File: config.mk
export PLATFORM = asap7
export DESIGN_NAME = alu_result_skid
export DESIGN_NICKNAME = d
export VERILOG_FILES = /design/src/rtl/alu_pkg.sv /design/src/rtl/result_slot.sv /design/src/rtl/alu_result_skid.sv
export SDC_FILE = /design/constraint.sdc
export NUM_CORES = 1
export LEC_CHECK = 0
export ABC_CLOCK_PERIOD_IN_PS = 300
export BUFFER_PORTS_ARGS = -buffer_cell BUFx4_ASAP7_75t_R
export CORE_AREA = 1.2 1.2 13.2 13.4
export CORNER = TC
export DETAILED_ROUTE_END_ITERATION = 16
export DIE_AREA = 0 0 14.4 14.6
export MAX_ROUTING_LAYER = M5
export PLACE_DENSITY = 0.61
export RECOVER_POWER = 100
export SLEW_MARGIN = 20
export SYNTH_ARGS = -nofsm -noshare
export SYNTH_HDL_FRONTEND = slang
export SYNTH_SLANG_ARGS = --single-unit
File: constraint.sdc
# times in ps, capacitances in fF
create_clock -name clk -period 300 [get_ports clk]
set_clock_uncertainty 15 [all_clocks]
set_input_delay 0 -clock clk [delete_from_list [all_inputs] [get_ports clk]]
set_output_delay 0 -clock clk [all_outputs]
set_load 1 [all_outputs]
File: src/rtl/alu_pkg.sv
// Shared ALU definitions: default widths, op codes and the buffered result entry layout.
package alu_pkg;

   localparam int unsigned N_DEFAULT    = 32;
   localparam int unsigned RA_W_DEFAULT = 5;

   typedef enum logic [3:0] {
      AluAdd,
      AluSub,
      AluAnd,
      AluOr,
      AluXor,
      AluSll,
      AluSrl,
      AluSra,
      AluSlt,
      AluSltu,
      AluLui
   } alu_op_e;

   // Entry layout at default widths; the parameterised RTL carries the same fields flat.
   typedef struct packed {
      logic [N_DEFAULT-1:0]    res;
      logic [RA_W_DEFAULT-1:0] rd;
      logic                    wen;
      logic                    zero;
      logic                    neg;
   } alu_entry_t;

   // Occupancy of the skid buffer, derived from the {main, skid} valid bits.
   typedef enum logic [1:0] {
      StEmpty,
      StOne,
      StFull,
      StBad
   } skid_state_e;

endpackage

File: src/rtl/result_slot.sv
// One load-enabled result entry: valid bit, payload, and zero/negative flags computed on load.
module result_slot
   import alu_pkg::*;
#(
   parameter int unsigned N    = N_DEFAULT,
   parameter int unsigned RA_W = RA_W_DEFAULT
) (
   input  logic            clk,
   input  logic            rst,
   input  logic            i_load,
   input  logic            i_clr,
   input  logic [N-1:0]    i_res,
   input  logic [RA_W-1:0] i_rd,
   input  logic            i_wen,
   output logic            o_valid,
   output logic [N-1:0]    o_res,
   output logic [RA_W-1:0] o_rd,
   output logic            o_wen,
   output logic            o_zero,
   output logic            o_neg
);

   logic            r_valid;
   logic [N-1:0]    r_res;
   logic [RA_W-1:0] r_rd;
   logic            r_wen;
   logic            r_zero;
   logic            r_neg;

   // Load wins over clear; the controller never asserts both.
   always_ff @(posedge clk) begin
      if (rst) begin
         r_valid <= 1'b0;
         r_res   <= '0;
         r_rd    <= '0;
         r_wen   <= 1'b0;
         r_zero  <= 1'b0;
         r_neg   <= 1'b0;
      end else if (i_load) begin
         r_valid <= 1'b1;
         r_res   <= i_res;
         r_rd    <= i_rd;
         r_wen   <= i_wen;
         r_zero  <= (i_res == '0);
         r_neg   <= i_res[N-1];
      end else if (i_clr) begin
         r_valid <= 1'b0;
      end
   end

   assign o_valid = r_valid;
   assign o_res   = r_res;
   assign o_rd    = r_rd;
   assign o_wen   = r_wen;
   assign o_zero  = r_zero;
   assign o_neg   = r_neg;

endmodule

File: src/rtl/alu_result_skid.sv
// Two-entry registered skid buffer between the ALU result mux and register-file writeback.
module alu_result_skid
   import alu_pkg::*;
#(
   parameter int unsigned N    = N_DEFAULT,
   parameter int unsigned RA_W = RA_W_DEFAULT
) (
   input  logic            clk,
   input  logic            rst,
   input  logic            flush,
   input  logic            in_valid,
   output logic            in_ready,
   input  logic [N-1:0]    in_res,
   input  logic [RA_W-1:0] in_rd,
   input  logic            in_wen,
   output logic            out_valid,
   input  logic            out_ready,
   output logic [N-1:0]    out_res,
   output logic [RA_W-1:0] out_rd,
   output logic            out_wen,
   output logic            out_zero,
   output logic            out_neg
);

   logic            r_in_ready;
   logic            w_in_ready_d;
   skid_state_e     w_state;
   logic            w_accept;
   logic            w_drain;
   logic            w_m_load;
   logic            w_m_clr;
   logic            w_m_from_s;
   logic            w_s_load;
   logic            w_s_clr;

   logic            w_m_valid;
   logic [N-1:0]    w_m_res;
   logic [RA_W-1:0] w_m_rd;
   logic            w_m_wen;
   logic            w_m_zero;
   logic            w_m_neg;

   logic            w_s_valid;
   logic [N-1:0]    w_s_res;
   logic [RA_W-1:0] w_s_rd;
   logic            w_s_wen;
   logic            w_s_zero;
   logic            w_s_neg;

   logic [N-1:0]    w_m_res_in;
   logic [RA_W-1:0] w_m_rd_in;
   logic            w_m_wen_in;

   assign w_accept = in_valid & r_in_ready;
   assign w_drain  = w_m_valid & out_ready;

   always_comb begin
      w_state = StBad;
      if (w_m_valid && w_s_valid) begin
         w_state = StFull;
      end else if (w_m_valid) begin
         w_state = StOne;
      end else if (!w_s_valid) begin
         w_state = StEmpty;
      end
   end

   always_comb begin
      w_m_load     = 1'b0;
      w_m_clr      = 1'b0;
      w_m_from_s   = 1'b0;
      w_s_load     = 1'b0;
      w_s_clr      = 1'b0;
      w_in_ready_d = r_in_ready;
      if (flush) begin
         // Any same-cycle accept is dropped; a same-cycle drain has already been sampled.
         w_m_clr      = 1'b1;
         w_s_clr      = 1'b1;
         w_in_ready_d = 1'b1;
      end else begin
         unique case (w_state)
            StEmpty: begin
               w_m_load     = w_accept;
               w_in_ready_d = 1'b1;
            end
            StOne: begin
               if (w_accept && w_drain) begin
                  w_m_load = 1'b1;
               end else if (w_accept) begin
                  w_s_load     = 1'b1;
                  w_in_ready_d = 1'b0;
               end else if (w_drain) begin
                  w_m_clr = 1'b1;
               end
            end
            StFull: begin
               if (w_drain) begin
                  w_m_load     = 1'b1;
                  w_m_from_s   = 1'b1;
                  w_s_clr      = 1'b1;
                  w_in_ready_d = 1'b1;
               end
            end
            default: begin
               w_m_clr      = 1'b1;
               w_s_clr      = 1'b1;
               w_in_ready_d = 1'b1;
            end
         endcase
      end
   end

   always_ff @(posedge clk) begin
      if (rst) begin
         r_in_ready <= 1'b1;
      end else begin
         r_in_ready <= w_in_ready_d;
      end
   end

   assign w_m_res_in = w_m_from_s ? w_s_res : in_res;
   assign w_m_rd_in  = w_m_from_s ? w_s_rd  : in_rd;
   assign w_m_wen_in = w_m_from_s ? w_s_wen : in_wen;

   result_slot #(
      .N    (N),
      .RA_W (RA_W)
   ) u_main (
      .clk     (clk),
      .rst     (rst),
      .i_load  (w_m_load),
      .i_clr   (w_m_clr),
      .i_res   (w_m_res_in),
      .i_rd    (w_m_rd_in),
      .i_wen   (w_m_wen_in),
      .o_valid (w_m_valid),
      .o_res   (w_m_res),
      .o_rd    (w_m_rd),
      .o_wen   (w_m_wen),
      .o_zero  (w_m_zero),
      .o_neg   (w_m_neg)
   );

   result_slot #(
      .N    (N),
      .RA_W (RA_W)
   ) u_skid (
      .clk     (clk),
      .rst     (rst),
      .i_load  (w_s_load),
      .i_clr   (w_s_clr),
      .i_res   (in_res),
      .i_rd    (in_rd),
      .i_wen   (in_wen),
      .o_valid (w_s_valid),
      .o_res   (w_s_res),
      .o_rd    (w_s_rd),
      .o_wen   (w_s_wen),
      .o_zero  (w_s_zero),
      .o_neg   (w_s_neg)
   );

   assign in_ready  = r_in_ready;
   assign out_valid = w_m_valid;
   assign out_res   = w_m_res;
   assign out_rd    = w_m_rd;
   assign out_wen   = w_m_valid & w_m_wen;
   assign out_zero  = w_m_zero;
   assign out_neg   = w_m_neg;

   a_no_orphan_skid : assert property (@(posedge clk) disable iff (rst)
      !(w_s_valid && !w_m_valid));

   a_skid_flags : assert property (@(posedge clk) disable iff (rst)
      !w_s_valid || ((w_s_zero == (w_s_res == '0)) && (w_s_neg == w_s_res[N-1])));

endmodule

## After elaboration in Yosys (flattened, before gate mapping)

Cells that the tools add are included.

| cells by class | value |
|---|---|
| add/sub/neg operators | 0 |
| magnitude comparators | 0 |
| div/mod/pow operators | 0 |
| eq/ne operators | 5 |
| bitwise gates (word level) | 3 |
| $mul | 0 |
| shift-type cells | 0 |
| mux-type cells | 30 |
| reductions and logical operators | 10 |

Operator list:

| kind | number |
|---|---|
| $logic_not 32->1 | 1 |
| $mux 32 | 1 |
| $mux 1 | 21 |
| $mux 2 | 3 |
| $ne 2x2->1 const B | 3 |
| $pmux 1 s2 | 3 |
| $reduce_or 2->1 | 3 |
| $mux 5 | 1 |
| $reduce_bool 2->1 | 2 |
| $and 1x1->1 | 3 |
| $pmux 1 s3 | 1 |
| $reduce_and 3->1 | 1 |
| $eq 2x1->1 const B | 1 |
| $eq 2x2->1 const B | 1 |
| $logic_and 1x1->1 | 2 |
| $logic_not 2->1 | 1 |

| word-level totals | value |
|---|---|
| word-level logic and storage cells | 59 |
| RAM bits | 0 |
| memories kept | 0 |
| output and inout bits | 42 |
| ROM bits | 0 |
| latch bits | 0 |
| register bits after elaboration | 81 |

## Depth between registers and ports, before layout

Gate-level depths: netlist of run 1.

| depth | value |
|---|---|
| word-level depth | 9 |
| mapped depth | 8 |
| gate-level depth less buffers | 5 |

## Cells and area by module

Synthesis of run 1 repeated with hierarchy kept, for this count alone.

| second synthesis, totals | value |
|---|---|
| cell total of the unflattened synthesis | 481 |
| area total of the unflattened synthesis | 58.364 µm² |

Modules (own cells, without submodules):

| module | cells an instance | instances | area an instance (µm²) |
|---|---|---|---|
| result_slot | 184 | 2 | 23.605 |
| alu_result_skid | 113 | 1 | 11.154 |

## Worst setup path after synthesis of run 1

No wires, ideal clock.

| path | value |
|---|---|
| path kind | register -> register |
| start | register u_skid.r_valid (netlist: u_skid.o_valid) |
| end | register u_skid.r_res[21] (netlist: u_skid.o_res[21]) |
| path slack | 15.0 ps |
| buffers on the path | 2 |
| required time | 264.9 ps |
| data arrival time | 249.8 ps |
| stages on the path, launching flop included | 7 |
| cells stage by stage | DFFHQNx1 NAND2x1 OR5x1 BUFx2 BUFx3 NAND2x1 OA211x2 |

| between the ends | value |
|---|---|
| word-level cells in the longest chain between the ends | 6 |
| elaborated cells on any way between the ends | 7 |
| those cells by class | 1 x eq/ne; 5 x mux; 1 x reduce/logical |

RTL lines:

| element | RTL line | source |
|---|---|---|
| from (decl) | result_slot.sv:23 | `logic r_valid;` |
| from (signal assigned) | result_slot.sv:33 | `r_valid <= 1'b0;` |
| from (signal assigned) | result_slot.sv:40 | `r_valid <= 1'b1;` |
| from (signal assigned) | result_slot.sv:47 | `r_valid <= 1'b0;` |
| $mux 2 | alu_result_skid.sv:63 | `end else if (!w_s_valid) begin` |
| $mux 2 | alu_result_skid.sv:61 | `end else if (w_m_valid) begin` |
| $mux 2 * | alu_result_skid.sv:59 | `if (w_m_valid && w_s_valid) begin` |
| $eq 2x1->1 * | alu_result_skid.sv:81 | `unique case (w_state)` |
| $mux 1 * | alu_result_skid.sv:81 |  |
| $mux 1 * | alu_result_skid.sv:75 | `if (flush) begin` |
| to (signal assigned) | result_slot.sv:41 | `r_res <= i_res;` |
| to (decl) | result_slot.sv:24 | `logic [N-1:0] r_res;` |

Mark *: on every way between the ends. The rest lies on a longest branch, timed or not.
A chain may end at the register's enable or synchronous reset.

## Worst setup path in the final report of run 1

| path | value |
|---|---|
| start | register u_skid.r_valid (netlist: u_skid.o_valid) |
| end | register u_skid.r_res[6] (netlist: u_skid.o_res[6]) |

The elaborated chain is that of the path after synthesis.

==> flow_summary.ini, run 1 <==
[run_status]
status = complete, no violations

[worst_setup_path]
critPathArrivalTime_ps = 340
cp_max_fo = 26
cpMaxStageDelayCell = DFFHQNx1
worstPathRequired_ps = 340
crit_path_cell_trace = NAND2x1 -> OR5x1 -> BUFx4 -> NAND2x1 -> OA211x2 -> BUFx2
crit_top_cell = NAND2x1
crit_type = reg2reg
critPathBufInv = 2
crit_path_max_incr_delay_ps = 71
critPathCaptureType = flop
path_delay_family = simple AND/OR/NAND/NOR gates
critPathLaunchType = flop

[cts]
cts-root-buf = BUFx4
htree_levels = 3
cts_made_buffers = 9
cts.clk_slew.worst_paths_ps = 23
cts_sinks = 80
clock_path_buffers = 2
cts_setup_buffers = 0
clk_latency_ps = 64
cts_tree = done

[detailed_routing]
drc = 0
vias = 4654
routedWlPerCell_um = 1.893
m2Wirelength_um = 555
wl_m3_um = 642
wirelength_mm = 1.346
drt_pass1_iterations = 4
wl_m4_um = 98
ant_nets = 0
avgViaCountPerCell = 6.546
drtIter0Drc = 125

[placement]
gp_congestion = 0.6329
portBuffers = 84
hpwl_um = 867.5
placed_cells = 563

[synth]
yosysUniqueCellTypes = 23
postSynthAreaPerCell_um2 = 0.1367
syn_inst = 414
yosysWarnings = 1
synth_top_area_share_pct = 41.23
synth_area_um2 = 56.59
seq_area_frac_synth_pct = 41.23
synth_area_leaders = DFFHQNx1 41%, OA211x2 16%, NAND2x1 12%, AOI211x1 11%, INVx1 4.2%
yosys_register_bits = 80
synth.net_count = 457
synth.largest_area_cell = DFFHQNx1

[timing]
period_share_pct = 99.93
finalSetupTns_ps = 0
setup_violations = 0
rsz0062_at_grt = yes
finalHoldViolations = 0
fmax_ghz = 3.336
slew_violations = 0
relSlewSlack_pct = 61.53
worst_pin_slew_ps = 123.1
period_needed_ps = 299.8

[grt]
first_global_vias = 4506
grt.total_usage_pct = 10.18
busiest_layer = M2
grtUsagem2_pct = 17.25
use_m4_pct = 2.849
grt_pass1_wl_mm = 2.132
use_m3_pct = 15.73
grt_max_degree = 53
grt_overflow = 0

[power_and_ir_drop]
p_leak_nw = 72.48
ir_worst_vdd_mv = 2.690
power.density_nw_per_um2 = 8299

[die]
die_y_um = 14.60
ios = 85
fp.coreArea_um2 = 141.8
start_util_pct = 39.91
die_x_um = 14.40
die-area_um2 = 210.2
fp-row-count = 44

[finish]
final_util_pct = 54.62
drive_gt1_share_pct = 53.45
syn2layout_area_growth_pct = 36.85
nFillCells = 763
insertedDiodeCount = 0
seq_area_um2 = 23.33
multi_input_area_um2 = 27.82
final_cells = 711
nNetsFinal = 662

[min_path]
min_path_type = in2reg

[flow_run]
drv_cap = 0
## cells by family after synthesis
family,share of synthesized area (%)
compound gates,30.28
buf+inv,9.920
flops,41.23
simple gates,18.58
## cell usage in the layout (no fill, tap or decap), types with 4 or more instances in the layout
| cell | count |
|---|---|
| BUFx2 | 137 |
| BUFx4 | 94 |
| DFFHQNx1 | 80 |
| OA211x2 | 76 |
| NAND2x1 | 72 |
| INVx1 | 54 |
| AOI211x1 | 36 |
| AND4x1 | 12 |
| BUFx3 | 9 |
| AOI21x1 | 8 |
| OR5x1 | 7 |
| OR4x1 | 5 |
| NOR2x1 | 4 |
| OR3x1 | 4 |
## where the power goes
| part | internal (W) | switching [W] |
|---|---|---|
| Sequential | 0.000331 | 0.00000922 |
| Clock | 0.0000791 | 0.000103 |
| Combinational | 0.0000716 | 0.0000491 |
## per-stage QoR
| step | instance area (um2) | power (W) | hold WS [ps] | worst slack (ps) |
|---|---|---|---|---|
| after detailed placement | 66.37 | 0.0004502 | 16.77 | 19.54 |
| after global placement | 66.37 | 0.0004501 | 16.82 | 20.37 |
| after global routing | 77.43 | 0.0006615 | 2.259 | -4.084 |
| final | 77.43 | 0.0006426 | 5.130 | 0.2103 |
| after floorplan | 56.59 | 0.0004041 | -7.914 | 15.04 |
| after CTS | 76.41 | 0.0006422 | -40.52 | 7.396 |
## layout make-up
| cell class | instances | share of cell area, % |
|---|---|---|
| clock buffers | 15 | 1.864 |
| inverters | 54 | 3.050 |
| multi-input cells | 242 | 35.93 |
| flip-flops and latches | 80 | 30.13 |
| well taps | 88 | 3.314 |
| repair buffers | 232 | 25.72 |
## synth_stat cells
master / count
AND3x1: 1
AND4x1: 12
AND5x1: 3
AO211x2: 1
AO21x1: 3
AOI211x1: 36
AOI21x1: 8
BUFx12f: 1
BUFx2: 29
BUFx3: 5
BUFx6f: 3
DFFHQNx1: 80
INVx1: 54
NAND2x1: 75
NOR2x1: 4
OA211x2: 76
OA21x2: 2
OA31x2: 1
OAI21x1: 1
OR2x2: 3
OR3x1: 4
OR4x1: 5
OR5x1: 7
## metal layers
layer,up-vias,part of all wire (%)
M1,1873,-
M2,2480,41
M3,244,48
M4,57,7.3
M5,0,3.6
M6,0,0
M7,-,0
## path summary, 6_finish.rpt
kind | start | endpoint | slack (ps) | depth (start not counted)
worst max register to register | u_skid.o_valid | u_skid.o_res[6] | 0.2 | 6
worst min-delay path | in_res[0] | u_main.o_zero | 5 | 7
worst min register to register | u_main.o_res[1] | u_main.o_res[1] | 43 | 1
worst max-delay path | u_skid.o_valid | u_skid.o_res[6] | 0.2 | 6
## sequential cells by signal, summed over array words and instances (netlist names)
register	cells
u_skid.o_valid	1
u_main.o_neg	1
u_skid.o_rd	5
u_skid.o_res	32
u_main.o_zero	1
in_ready	1
u_main.o_wen	1
u_main.o_valid	1
u_main.o_res	31
u_main.o_rd	5
u_skid.o_wen	1
## worst min-delay path, delay by kind of cell
kind | cells | cell delay [ps]
buf+inv | 3 | 43
simple gates | 2 | 37
compound gates | 2 | 20
## what timing repair did
item / 4_1_cts / 5_1_grt
gates resized for setup: 0 / 5
setup endpoints to repair: 0 / 19
hold buffers: 118 / 14
hold endpoints to repair: 79 / 11
(Power assumes the default switching activity.)
==> run 2: changes to the inputs <==
--- a/config.mk
+++ b/config.mk
@@ -7,3 +7,3 @@
 export LEC_CHECK = 0
-export ABC_CLOCK_PERIOD_IN_PS = 300
+export ABC_CLOCK_PERIOD_IN_PS = 350
 export BUFFER_PORTS_ARGS = -buffer_cell BUFx4_ASAP7_75t_R
==> constraint.sdc (replaced) <==
# times in ps, capacitances in fF
create_clock -name clk -period 350 [get_ports clk]
set_clock_uncertainty 15 [all_clocks]
set_input_delay 0 -clock clk [delete_from_list [all_inputs] [get_ports clk]]
set_output_delay 0 -clock clk [all_outputs]
set_load 2 [all_outputs]
==> run 2 against run 1 <==
Via count shrank 1.7%. Clock power shrank 14%. Utilization shrank 0.86 points. Global-route usage shrank 0.23 points. Wire length shrank 4.1%. Combinational power shrank 15%. Setup slack gained 25 ps. Non-clock buffer count shrank 11. Count of clock-buffer cells in the layout is the same. Final cell count shrank 1.5%. Worst hold slack gained 1.9 ps. Die area is the same. Highest routed layer unchanged.
==> flow_summary.ini, run 2 (synthesis gave the netlist of run 1 again) <==
[run_status]
status = complete, no violations

[finish]
final_cell_mix = 132 x BUFx2, 93 x BUFx4, 80 x DFFHQNx1, 76 x OA211x2, 75 x NAND2x1
largest_register_ffs = 32
drive_gt1_share_pct = 52.12
nNetsFinal = 651
syn2layout_area_growth_pct = 34.68
final_common_cell = BUFx2
insertedDiodeCount = 0
design_area_um2 = 76.21
nFillCells = 784

[min_path]
whs_path_depth = 6
min_path_type = in2reg

[timing]
relSlewSlack_pct = 53.94
fmax_ghz = 3.082
rsz0062_at_grt = no
slew_violations = 0
finalWorstSetupSlack_ps = 25.54
whs_ps = 7.058
finalHoldViolations = 0
setup_violations = 0
period_needed_ps = 324.5
worst_pin_slew_ps = 147.4
finalSetupTns_ps = 0
period_share_pct = 92.70

[power_and_ir_drop]
power.density_nw_per_um2 = 7223
power.total_w = 0.0005505
ir_worst_vdd_mv = 2.177
p_leak_nw = 70.87

[grt]
first_global_vias = 4478
grt_max_degree = 77
grt_overflow = 0
grt_pass1_wl_mm = 2.105
grt.total_usage_pct = 9.951

[placement]
gp_congestion = 0.5929
placed_cell_area_um2 = 65.52
hpwl_um = 814.8
place_ws_ps = 48.16
portBuffers = 84

[worst_setup_path]
cp_max_fo = 76
crit_type = reg2reg
worstPathRequired_ps = 388
critPathCaptureType = flop
critPathArrivalTime_ps = 363
critPathLaunchType = flop
reg2reg_depth = 6

[die]
fp.coreArea_um2 = 141.8
start_util_pct = 39.91
fp-row-count = 44
die_x_um = 14.40
die_y_um = 14.60
die-area_um2 = 210.2
ios = 85

[cts]
cts_sinks = 80
cts_made_buffers = 9
cts_tree = done
cts-root-buf = BUFx4
cts.clk_slew.worst_paths_ps = 24
clk_latency_ps = 65
htree_levels = 3
clock_path_buffers = 2

[detailed_routing]
drt_pass1_iterations = 4
avgViaCountPerCell = 6.533
wirelength_mm = 1.291
drc = 0
drtIter0Drc = 93
vias = 4573
routedWlPerCell_um = 1.844
ant_nets = 0

[flow_run]
drv_cap = 0
[run 2: changes by cell type in the layout (fill, tap and decap cells not counted), sizes merged]
cell / previous run / this run
BUF: 247 / 236
[run 2: worst paths after layout]
kind	to	startpoint	slack, ps
worst max register to register	u_skid.o_res[15]	u_main.o_valid	26
worst min register to register	u_main.o_res[14]	u_main.o_res[14]	43
worst max-delay path	u_skid.o_res[15]	u_main.o_valid	26
worst min-delay path	u_main.o_res[2]	in_res[2]	7
[run 2: worst max-delay path, stage by stage (launching register included)]
cell and delay (ps):
DFFHQNx1 66, BUFx2 38, OR5x1 48, BUFx6f 47
NAND2x1 27, OA211x2 30, BUFx2 18
[run 2: metal layers]
metal	wire (um)	global-route usage (%)	up-vias
M7	0	-	-
M6	0	-	0
M5	50	2.424	0
M4	86	2.626	55
M3	614	14.83	224
M2	540	17.37	2443
M1	-	-	1851
[run 2: area by class of cell]
class	instances	area (um2)	area share [%]
clock buffer	15	1.443	1.894
inverter	54	2.362	3.099
multi-input combinational	242	27.64	36.27
sequential	80	23.33	30.61
tap	88	2.566	3.367
timing repair buffer	221	18.87	24.76
[run 2: stage by stage]
stage               cells  utilization (%)
finish                700            53.75
global route          700            53.75
CTS                   688            53.15
detailed placement    558            46.22
global placement      558            46.22
floorplan             414                -
[run 2: power breakdown]
group / internal, W / leakage (nW) / switching [W] / total, W
sequential: 0.000284 / 17.8 / 0.00000814 / 0.000292
combinational: 0.0000587 / 51.5 / 0.0000441 / 0.000103
clock: 0.0000678 / 1.62 / 0.0000882 / 0.000156
total: 0.000410 / 70.9 / 0.000140 / 0.000550
[run 2: repair_timing]
| item | CTS | global route |
|---|---|---|
| setup buffers | 0 | 0 |
| endpoints found under the hold margin | 80 | 10 |
| gates resized for setup | 0 | 0 |
| hold buffers | 115 | 12 |
==> run 3: changes to the inputs <==
- CTS_BUF_LIST: default -> BUFx4_ASAP7_75t_R
==> run 3 against run 2 <==
Final cell count unchanged. First-iteration DRC count down 6.5%. Die area stayed put. Wire length about the same. Worst hold slack improved by 0.37 ps. Cell area unchanged. Non-clock buffer count is the same. Total power is essentially flat. Global-route usage is essentially flat. Sequential power about the same. Critical path type unchanged. Largest power group unchanged.
==> flow_summary.ini, run 3 (synthesis gave the netlist of run 1 again) <==
[worst_setup_path]
critPathBufInv = 3
critPathArrivalTime_ps = 371
worstPathRequired_ps = 388
cp_max_fo = 76
setup.worst_path.start = u_main.o_valid
critPathCaptureType = flop
crit_path_max_incr_delay_ps = 66
timing.rr.start = u_main.o_valid
crit_top_cell = BUFx2
crit_path_cell_trace = BUFx2 -> OR5x1 -> BUFx6f -> NAND2x1 -> OA211x2 -> BUFx2
path_delay_family = buffers and inverters
critPathLaunchType = flop
cpMaxStageDelayCell = DFFHQNx1
crit_type = reg2reg

[finish]
seq_area_um2 = 23.33
final_cell_mix = 128 x BUFx2, 97 x BUFx4, 80 x DFFHQNx1, 76 x OA211x2, 75 x NAND2x1
nFillCells = 797
final_common_cell = BUFx2
nNetsFinal = 651
final_cells = 700
multi_input_area_um2 = 27.64
insertedDiodeCount = 0
drive_gt1_share_pct = 52.12
largest_register_ffs = 32
final_util_pct = 53.75
syn2layout_area_growth_pct = 34.68

[cts]
ctsResizeCount = 0
cts_made_buffers = 9
clock_path_buffers = 2
clk_latency_ps = 64
cts_tree = done
postCtsHoldBufs = 115
cts-root-buf = BUFx4
htree_levels = 3
cts_sinks = 80
cts_setup_buffers = 0
cts.clk_slew.worst_paths_ps = 23

[placement]
gp_congestion = 0.5929
hpwl_um = 814.8
placed_cells = 558
portBuffers = 84

[die]
start_util_pct = 39.91
die-area_um2 = 210.2
fp.coreArea_um2 = 141.8
ios = 85
die_y_um = 14.60
die_x_um = 14.40
fp-row-count = 44

[min_path]
min_path_type = in2reg
hp-start = in_rd[2]

[flow_run]
drv_cap = 0

[power_and_ir_drop]
power.total_w = 0.0005509
p_leak_nw = 70.91
ir_worst_vdd_mv = 2.322
power.density_nw_per_um2 = 7229

[grt]
grt.total_usage_pct = 9.909
grt_overflow = 0
grt_pass1_wl_mm = 2.101
grt_max_degree = 77
first_global_vias = 4438

[timing]
relSlewSlack_pct = 52.01
finalHoldViolations = 0
period_share_pct = 95.28
rsz0062_at_grt = no
worst_pin_slew_ps = 153.6
fmax_ghz = 2.999
period_needed_ps = 333.5
whs_ps = 7.427
finalSetupTns_ps = 0
slew_violations = 0
setup_violations = 0

[detailed_routing]
drt_pass1_iterations = 4
avgViaCountPerCell = 6.513
wl_m3_um = 616
wirelength_mm = 1.292
routedWlPerCell_um = 1.846
m2Wirelength_um = 546
drtIter0Drc = 87
wl_m4_um = 82
vias = 4559
ant_nets = 0
drc = 0

[run_status]
status = complete, no violations
==> run 3: cell type report <==
class / count / area share (%)
clock buffers: 13 / 1.741
clock inverters: 2 / 0.1531
well taps: 88 / 3.367
multi-input cells: 242 / 36.27
inverters: 54 / 3.099
flip-flops and latches: 80 / 30.61
repair buffers: 221 / 24.76
==> run 3: through the flow <==
| step | worst slack (ps) | cell area (um2) |
|---|---|---|
| 4_1_cts | 41.14 | 75.35 |
| 6_report | 16.53 | 76.21 |
| 2_1_floorplan | 65.04 | 56.59 |
| 3_5_place_dp | 48.16 | 65.52 |
| 5_1_grt | 14.32 | 76.21 |
| 3_3_place_gp | 50.42 | 65.52 |
==> run 3: worst min-delay path: stages <==
cell      delay [ps]
BUFx2             15
BUFx4             24
BUFx2             19
NAND2x1           10
OA211x2           23
AOI211x1           9
==> run 3: per-layer routing <==
layer  track usage [%]  up-vias  share of wire, %
M7                   -        -                 0
M6                   -        0                 0
M5               2.188        0               3.6
M4               2.626       48               6.3
M3               14.86      230                48
M2               17.37     2430                42
M1                   -     1851                 -
==> run 3: power breakdown <==
| part | internal, W | switching (W) | total [W] |
|---|---|---|---|
| registers | 0.000284 | 0.00000813 | 0.000292 |
| clock network | 0.0000677 | 0.0000886 | 0.000156 |
| logic | 0.0000587 | 0.0000442 | 0.000103 |
| total | 0.000410 | 0.000141 | 0.000551 |
==> run 3: final timing paths <==
check / endpoint / slack, ps / cells past startpoint
worst max-delay path: u_skid.o_res[1] / 17 / 6
worst min-delay path: u_main.o_rd[2] / 7 / 6
worst max register to register: u_skid.o_res[1] / 17 / 6
worst min register to register: u_main.o_res[14] / 43 / 1
